--- config.mk ---
export PLATFORM = ihp-sg13g2
export DESIGN_NAME = seg_scan_display
export DESIGN_NICKNAME = d
export VERILOG_FILES = /design/src/rtl/seg_scan_display.sv
export SDC_FILE = /design/constraint.sdc
export NUM_CORES = 1
export LEC_CHECK = 0
export BUFFER_PORTS_ARGS = -buffer_cell sg13g2_buf_2
export CORE_MARGIN = 20
export CORE_UTILIZATION = 30
export DETAILED_ROUTE_END_ITERATION = 12
export RECOVER_POWER = 25
export SKIP_CTS_REPAIR_TIMING = 1
export SLEW_MARGIN = 20
export SYNTH_ARGS = -nofsm -noshare
export SYNTH_HDL_FRONTEND = slang
export SYNTH_SLANG_ARGS = --single-unit
--- constraint.sdc ---
create_clock -name clk1 -period 2.15 [get_ports clk1]
set_clock_uncertainty 0.15 [all_clocks]
set_input_delay 0.215 -clock clk1 [delete_from_list [all_inputs] [get_ports clk1]]
set_output_delay 0.215 -clock clk1 [all_outputs]
set_load 0.05 [all_outputs]
--- src/rtl/seg_scan_display.sv ---
// seg_scan_display: scans one selected 32-bit probe word onto an 8-digit
// active-low seven-segment display. The word is snapshotted once per frame.
//
// Ports:
//   clk1        board clock, all state on posedge
//   rst         asynchronous reset, active low
//   display     source select (7 shows zero)
//   src_bus     eight packed 32-bit sources, source i at [32*i +: 32]
//   hold        keep the previous snapshot at the next frame start
//   AN          digit enables, active low
//   SEG         {dp,g,f,e,d,c,b,a}, active low
//   frame_tick  one-cycle pulse when digit 0 of a new frame is driven
//
// Optional feature: define LEADING_ZERO_BLANK_EN to blank leading zeros.

module seg_scan_display #(
    parameter logic [15:0] SCAN_DIV = 16'd50000,
    parameter int unsigned CNT_W    = 16
) (
    input  logic         clk1,
    input  logic         rst,
    input  logic [2:0]   display,
    input  logic [255:0] src_bus,
    input  logic         hold,
    output logic [7:0]   AN,
    output logic [7:0]   SEG,
    output logic         frame_tick
);

    localparam logic [CNT_W-1:0] DIV_LAST = CNT_W'(SCAN_DIV - 16'd1);

    logic [CNT_W-1:0] div_cnt;
    logic [2:0]       digit;
    logic [31:0]      snap;
    logic             active;

    logic             tick;
    logic             frame_start;
    logic [31:0]      src_word;
    logic [31:0]      snap_nxt;
    logic [2:0]       digit_nxt;
    logic             active_nxt;
    logic [3:0]       nib;
    logic             blank;
`ifdef LEADING_ZERO_BLANK_EN
    logic [2:0]       lead;
`endif

    function automatic logic [7:0] hex_seg(input logic [3:0] n);
        logic [7:0] s;
        s = 8'hFF;
        unique case (n)
            4'h0: s = 8'hC0;
            4'h1: s = 8'hF9;
            4'h2: s = 8'hA4;
            4'h3: s = 8'hB0;
            4'h4: s = 8'h99;
            4'h5: s = 8'h92;
            4'h6: s = 8'h82;
            4'h7: s = 8'hF8;
            4'h8: s = 8'h80;
            4'h9: s = 8'h90;
            4'hA: s = 8'h88;
            4'hB: s = 8'h83;
            4'hC: s = 8'hC6;
            4'hD: s = 8'hA1;
            4'hE: s = 8'h86;
            4'hF: s = 8'h8E;
        endcase
        return s;
    endfunction

    // Outputs are computed from the next-state snapshot and digit so the
    // first digit of a frame already reflects the freshly captured word.
    always_comb begin
        tick        = (div_cnt == DIV_LAST);
        frame_start = tick && (digit == 3'd7);
        src_word    = (display == 3'd7) ? 32'h0
                                        : src_bus[{display, 5'b0} +: 32];
        snap_nxt    = snap;
        if (frame_start && !hold)
            snap_nxt = src_word;
        digit_nxt   = digit + 3'd1;
        active_nxt  = active || frame_start;
        nib         = snap_nxt[{digit_nxt, 2'b0} +: 4];
        blank       = !active_nxt;
`ifdef LEADING_ZERO_BLANK_EN
        // Index of the most significant nonzero nibble; 0 when snap is 0,
        // so digit 0 is never blanked.
        lead = 3'd0;
        for (int i = 1; i < 8; i++)
            if (snap_nxt[4*i +: 4] != 4'h0)
                lead = 3'(i);
        if (digit_nxt > lead)
            blank = 1'b1;
`endif
    end

    always_ff @(posedge clk1 or negedge rst) begin
        if (!rst) begin
            div_cnt    <= '0;
            digit      <= 3'd7;
            snap       <= 32'h0;
            active     <= 1'b0;
            AN         <= 8'hFF;
            SEG        <= 8'hFF;
            frame_tick <= 1'b0;
        end else begin
            frame_tick <= frame_start;
            div_cnt    <= tick ? '0 : div_cnt + CNT_W'(1);
            if (tick) begin
                digit  <= digit_nxt;
                snap   <= snap_nxt;
                active <= active_nxt;
                AN     <= blank ? 8'hFF : ~(8'b1 << digit_nxt);
                SEG    <= blank ? 8'hFF : hex_seg(nib);
            end
        end
    end

endmodule

==> results of run 1 <==
logic make-up after synthesis:
logic type,count (synthesis)
simple gates,175
compound gates,132
buf+inv,80
mux,76
flops,68
xor+xnor,19
other cells,1
area by class of cell:
| type | count | area, um^2 | area share [%] |
|---|---|---|---|
| Clock buffer | 17 | 749 | 6.15 |
| Tie cell | 1 | 7.26 | 0.0595 |
| Sequential cell | 68 | 3330 | 27.3 |
| Multi-Input combinational cell | 402 | 5110 | 41.9 |
| Clock inverter | 12 | 65.3 | 0.536 |
| Timing Repair Buffer | 320 | 2760 | 22.6 |
| Inverter | 31 | 169 | 1.38 |
layout by cell type, fill, tap and decap left out, types with 2 or more instances in the layout:
cell type / synthesis / final
a22oi_1: 30 / 30
xnor2_1: 14 / 14
nor2_1: 23 / 23
nor4_1: 2 / 2
buf_1: 37 / 84
nand3_1: 10 / 10
buf_16: 0 / 16
a21oi_1: 12 / 12
or4_1: 3 / 3
dfrbpq_1: 68 / 68
and2_1: 5 / 5
and3_1: 2 / 2
nand4_1: 11 / 11
o21ai_1: 74 / 74
nor3_1: 10 / 10
a21o_1: 4 / 4
mux4_1: 31 / 31
xor2_1: 5 / 5
nor4_2: 2 / 2
a221oi_1: 11 / 11
inv_1: 31 / 43
mux2_1: 45 / 45
buf_2: 6 / 235
nor2b_2: 2 / 2
nand2b_1: 9 / 9
or3_1: 2 / 2
nor2b_1: 5 / 5
nand2_2: 2 / 2
nand2_1: 82 / 82
metrics by stage:
stage / cells / worst slack (ns)
2_1_floorplan: 551 / 0.431
5_1_grt: 851 / 0.0184
6_report: 851 / 0.219
3_3_place_gp: 821 / 0.200
3_5_place_dp: 821 / 0.194
4_1_cts: 850 / 0.187
state kept, by name (all words and copies together), names as in the netlist:
name,cells
digit,3
AN,8
SEG,7
active,1
frame_tick,1
div_cnt,16
snap,32
final timing paths:
kind / start / end / slack, ns / cells past startpoint
max: div_cnt[1] / SEG[0] / 0.22 / 11
min: src_bus[122] / snap[26] / 0.08 / 5
max reg2reg: div_cnt[1] / SEG[0] / 0.22 / 11
min reg2reg: snap[20] / snap[20] / 0.13 / 2
max in group asynchronous: rst / snap[12] / 0.91 / 4
min in group asynchronous: rst / div_cnt[7] / 0.39 / 2
worst max-delay path: stages, from the launching register on:
cell and delay [ns]:
dfrbpq_1 0.22, nand4_1 0.19, nor4_2 0.18, nand3_1 0.10
buf_2 0.13, buf_2 0.11, mux2_1 0.16, a21oi_2 0.14
buf_1 0.16, nand2_1 0.09, nor3_1 0.12, a221oi_1 0.05
routing by layer:
metal / track usage (%) / up-vias / share of wire, %
Metal5: 0 / - / 0.028
Metal4: 0 / 2 / 0.72
Metal3: 13.0 / 34 / 49
Metal2: 16.7 / 2179 / 50
Metal1: - / 2668 / -
power breakdown:
group	internal [mW]	total, mW	switching, mW
logic	0.238	0.401	0.163
registers	1.69	1.69	0
clock network	1.13	1.59	0.461
total	3.05	3.68	0.624
==> impl_metrics.toml, run 1 <==
[power_and_ir_drop]
ir_worst_vdd_mv = 6.68
p_leak_nw = 1150
total_power_mw = 3.68
p_per_area_mw_per_mm2 = 302

[yosys]
ys_ff_latch = 68
synth_flop_cell = "dfrbpq_1"
synthesis.nets = 813
netlist_area_mm2 = 0.00905
ys_seq_area_share_pct = 36.8
synth_cells = 551
synth_area_leaders = "dfrbpq_1 37%, mux4_1 13%, mux2_1 9.0%"
syn_area_per_cell_um2 = 16.4
synthXorXnorAreaFrac_pct = 3.05
synth_top_area_cell = "dfrbpq_1"
synth_compound_area_share_pct = 14.7
ys_types = 37
synthMuxAreaShare_pct = 22.1
yosysTopAreaCellShare_pct = 36.8
synth_comb_area_leader = "multiplexers"
synth_common_cells = "82 x nand2_1, 74 x o21ai_1, 68 x dfrbpq_1"
ys_warn_count = 1
post-synth-top-count-cell = "nand2_1"
synthSimpleGateAreaFrac_pct = 16.6

[route]
drt_wl_total_mm = 25.0
dr_wl_metal3_mm = 12.3
drc = 0
detail-route-antenna-nets = 0
dr_wl_metal4_um = 181
drt-metal2-wl_mm = 12.5
wl_per_cell_um = 29.4
vias = 4883
vias_per_cell = 5.74
first_pass_iters = 4
drt_iter0_drc = 173

[floorplan]
initial_core_util_pct = 30.7
die_w_um = 214
die_h_um = 214
rows = 45
core_mm2 = 0.0295
die-area_mm2 = 0.0456
tap_cells = 0
pin_count = 279

[layout]
layout.nets = 1103
num-fill-cells = 1852
utilization_pct = 41.4
design_area_mm2 = 0.0122
drive_above_1_share_pct = 30.7
diodes = 0
syn2layout_area_growth_pct = 34.8

[grt]
gr-total-overflow = 0
grt_pass1_vias = 5389
track_usage_pct = 7.33
antenna_found_initial = 0
grt_max_degree = 17
grt_pass1_wl_mm = 37.1

[sta]
whs_ns = 0.0774
drv_fanout = 1
period_share_pct = 89.8
setup_viol = 0
rsz0062_at_grt = "false"
slew_viol_final = 0
setup_tns_ns = 0
maxSlewHeadroom_pct = 84.5
timing.fmax_mhz = 518
hold_viol_final = 0
period_minus_slack_ns = 1.93
worst_pin_slew_ns = 0.389

[clocking]
cts_buffers = 17
cts.path.max_buffers = 2
clock_latency_ns = 0.30
cts-root-buf = "buf_8"
h-tree-depth = 4
numClockSinks = 68
tritoncts = "done"
clk_pin_slew_ns = 0.03

[critical_path]
worstPathRequired_ns = 2.16
worstPathArrival_ns = 1.94
crit_path_max_fanout = 6
endpoint_kind = "register"
cp-start-kind = "register"
path_class = "reg2reg"

[status]
status = "finished with violations"
violations = "max-fanout violations"

[placed_design]
port-buffer-count = 245
hpwl_mm = 21.4
placed_cell_area_mm2 = 0.0114
gp_congestion = 0.657

[job]
max_cap_viol_count = 0

[min_path]
hold_class = "in2reg"
No activity file was read; power rests on OpenSTA's default activity.
==> run 2: changes to the inputs <==
REMOVE_ABC_BUFFERS = 1   (was not set)
==> impl_metrics.toml, run 2 (same netlist as run 1, synthesis figures left out) <==
[floorplan]
die-area_mm2 = 0.0456
rows = 45
die_h_um = 214
pin_count = 279
die_w_um = 214
tap_cells = 0
initial_core_util_pct = 30.7
core_mm2 = 0.0295

[route]
wl_per_cell_um = 28.7
vias = 4824
drt_iter0_drc = 174
detail-route-antenna-nets = 0
first_pass_iters = 4
drt_wl_total_mm = 24.6
vias_per_cell = 5.63
drc = 0

[grt]
grt_pass1_wl_mm = 36.3
antenna_found_initial = 0
gr-total-overflow = 0
grt_pass1_vias = 5280
track_usage_pct = 7.14
grt_max_degree = 17

[layout]
design_area_mm2 = 0.0123
largest_registers = "snap x32, div_cnt x16, AN x8"
layout.nets = 1109
diodes = 0
syn2layout_area_growth_pct = 35.4
final_common_cell = "buf_2"
utilization_pct = 41.6
largest_reg_flops = 32
finalNonFillerCells = 857
regMostFlops = "snap"
drive_above_1_share_pct = 32.2
mostFrequentLayoutCells = "250 x buf_2, 82 x nand2_1, 76 x buf_1"

[sta]
drv_fanout = 1
period_minus_slack_ns = 1.97
slew_viol_final = 0
worst_pin_slew_ns = 0.417
maxSlewHeadroom_pct = 83.4
timing.fmax_mhz = 507
period_share_pct = 91.7
rsz0062_at_grt = "false"
setup_viol = 0
hold_viol_final = 0

[critical_path]
crit_path_max_fanout = 7
r2r_end = "SEG[6]"
crit_path_max_incr_delay_ns = 0.23
cp_top_family = "simple AND/OR/NAND/NOR gates"
path_class = "reg2reg"
r2r_start = "div_cnt[2]"
crit_buf_inv = 2
crit_top_cell = "nand4_1"
r2r_cells = 10
endpoint_kind = "register"
cp_cell_sequence = "nand4_1 > nor4_2 > nand3_1 > buf_1 > a221oi_1 > buf_2 > and2_1 > or4_1 > nand4_1 > o21ai_1"
cp-start-kind = "register"
worstPathArrival_ns = 1.98
worstPathRequired_ns = 2.16
endpoint = "SEG[6]"
cp_slowest_cell = "nand4_1"
critPathLaunch = "div_cnt[2]"
ff2ff_setup_slack_ns = 0.18
path_depth = 10

[power_and_ir_drop]
p_per_area_mw_per_mm2 = 299
ir_worst_vdd_mv = 9.64
p_leak_nw = 1150

[clocking]
cts-root-buf = "buf_8"
cts.path.max_buffers = 2
numClockSinks = 68
clock_latency_ns = 0.29
cts_buffers = 17
tritoncts = "done"
clk_pin_slew_ns = 0.03
h-tree-depth = 4

[placed_design]
placedCellCount = 827
placed_cell_area_mm2 = 0.0114
gp_congestion = 0.633
port-buffer-count = 245
hpwl_mm = 21.1

[job]
max_cap_viol_count = 0

[min_path]
hold_class = "in2async"

[status]
violations = "max-fanout violations"
status = "finished with violations"
run 2: layer usage:
metal / wire, um / vias up / global-route usage, %
Metal2: 13100 / 2101 / 17.2
Metal4: 312 / 0 / 0
Metal3: 11200 / 50 / 11.9
Metal5: 0 / - / 0
Metal1: - / 2673 / -
run 2: cell type report:
type,instances,area [um^2]
fill,1863,17200
multi-input combinational,402,5110
sequential,68,3330
timing repair buffer,326,2820
clock buffer,17,749
inverter,31,169
clock inverter,12,65.3
tie,1,7.26
run 2: report_power, final:
| group | switching [mW] | internal [mW] |
|---|---|---|
| logic | 0.156 | 0.238 |
| clock network | 0.457 | 1.13 |
| registers | 0 | 1.69 |
| total | 0.612 | 3.05 |
run 2: worst register-to-register path: stages, from the launching register on:
cell,delay [ns]
dfrbpq_1,0.21
nand4_1,0.23
nor4_2,0.20
nand3_1,0.14
buf_1,0.17
a221oi_1,0.17
buf_2,0.13
and2_1,0.15
or4_1,0.12
nand4_1,0.12
o21ai_1,0.06
run 2: worst min-delay path by stage:
stage                         from  endpoint  slack, ns  cells after the start
after floorplan           snap[22]  snap[22]       0.11                      2
after global placement     snap[7]   snap[7]       0.12                      2
after detailed placement   snap[7]   snap[7]       0.13                      2
after CTS                      rst     AN[3]     -0.008                      1
after global routing           rst     AN[7]       0.09                      1
final                          rst     AN[3]       0.07                      1
run 2: per-stage QoR:
| stage | setup WS (ns) | power (mW) | setup TNS (ns) | hold slack, ns |
|---|---|---|---|---|
| 6_report | 0.179 | 3.66 | 0 | 0.0705 |
| 5_1_grt | 0.00305 | 3.77 | 0 | 0.0895 |
| 4_1_cts | 0.111 | 3.69 | 0 | -0.00763 |
| 3_5_place_dp | 0.115 | 2.10 | 0 | 0.127 |
| 3_3_place_gp | 0.139 | 2.09 | 0 | 0.125 |
| 2_1_floorplan | -1.04 | 1.86 | -18.46 | 0.111 |
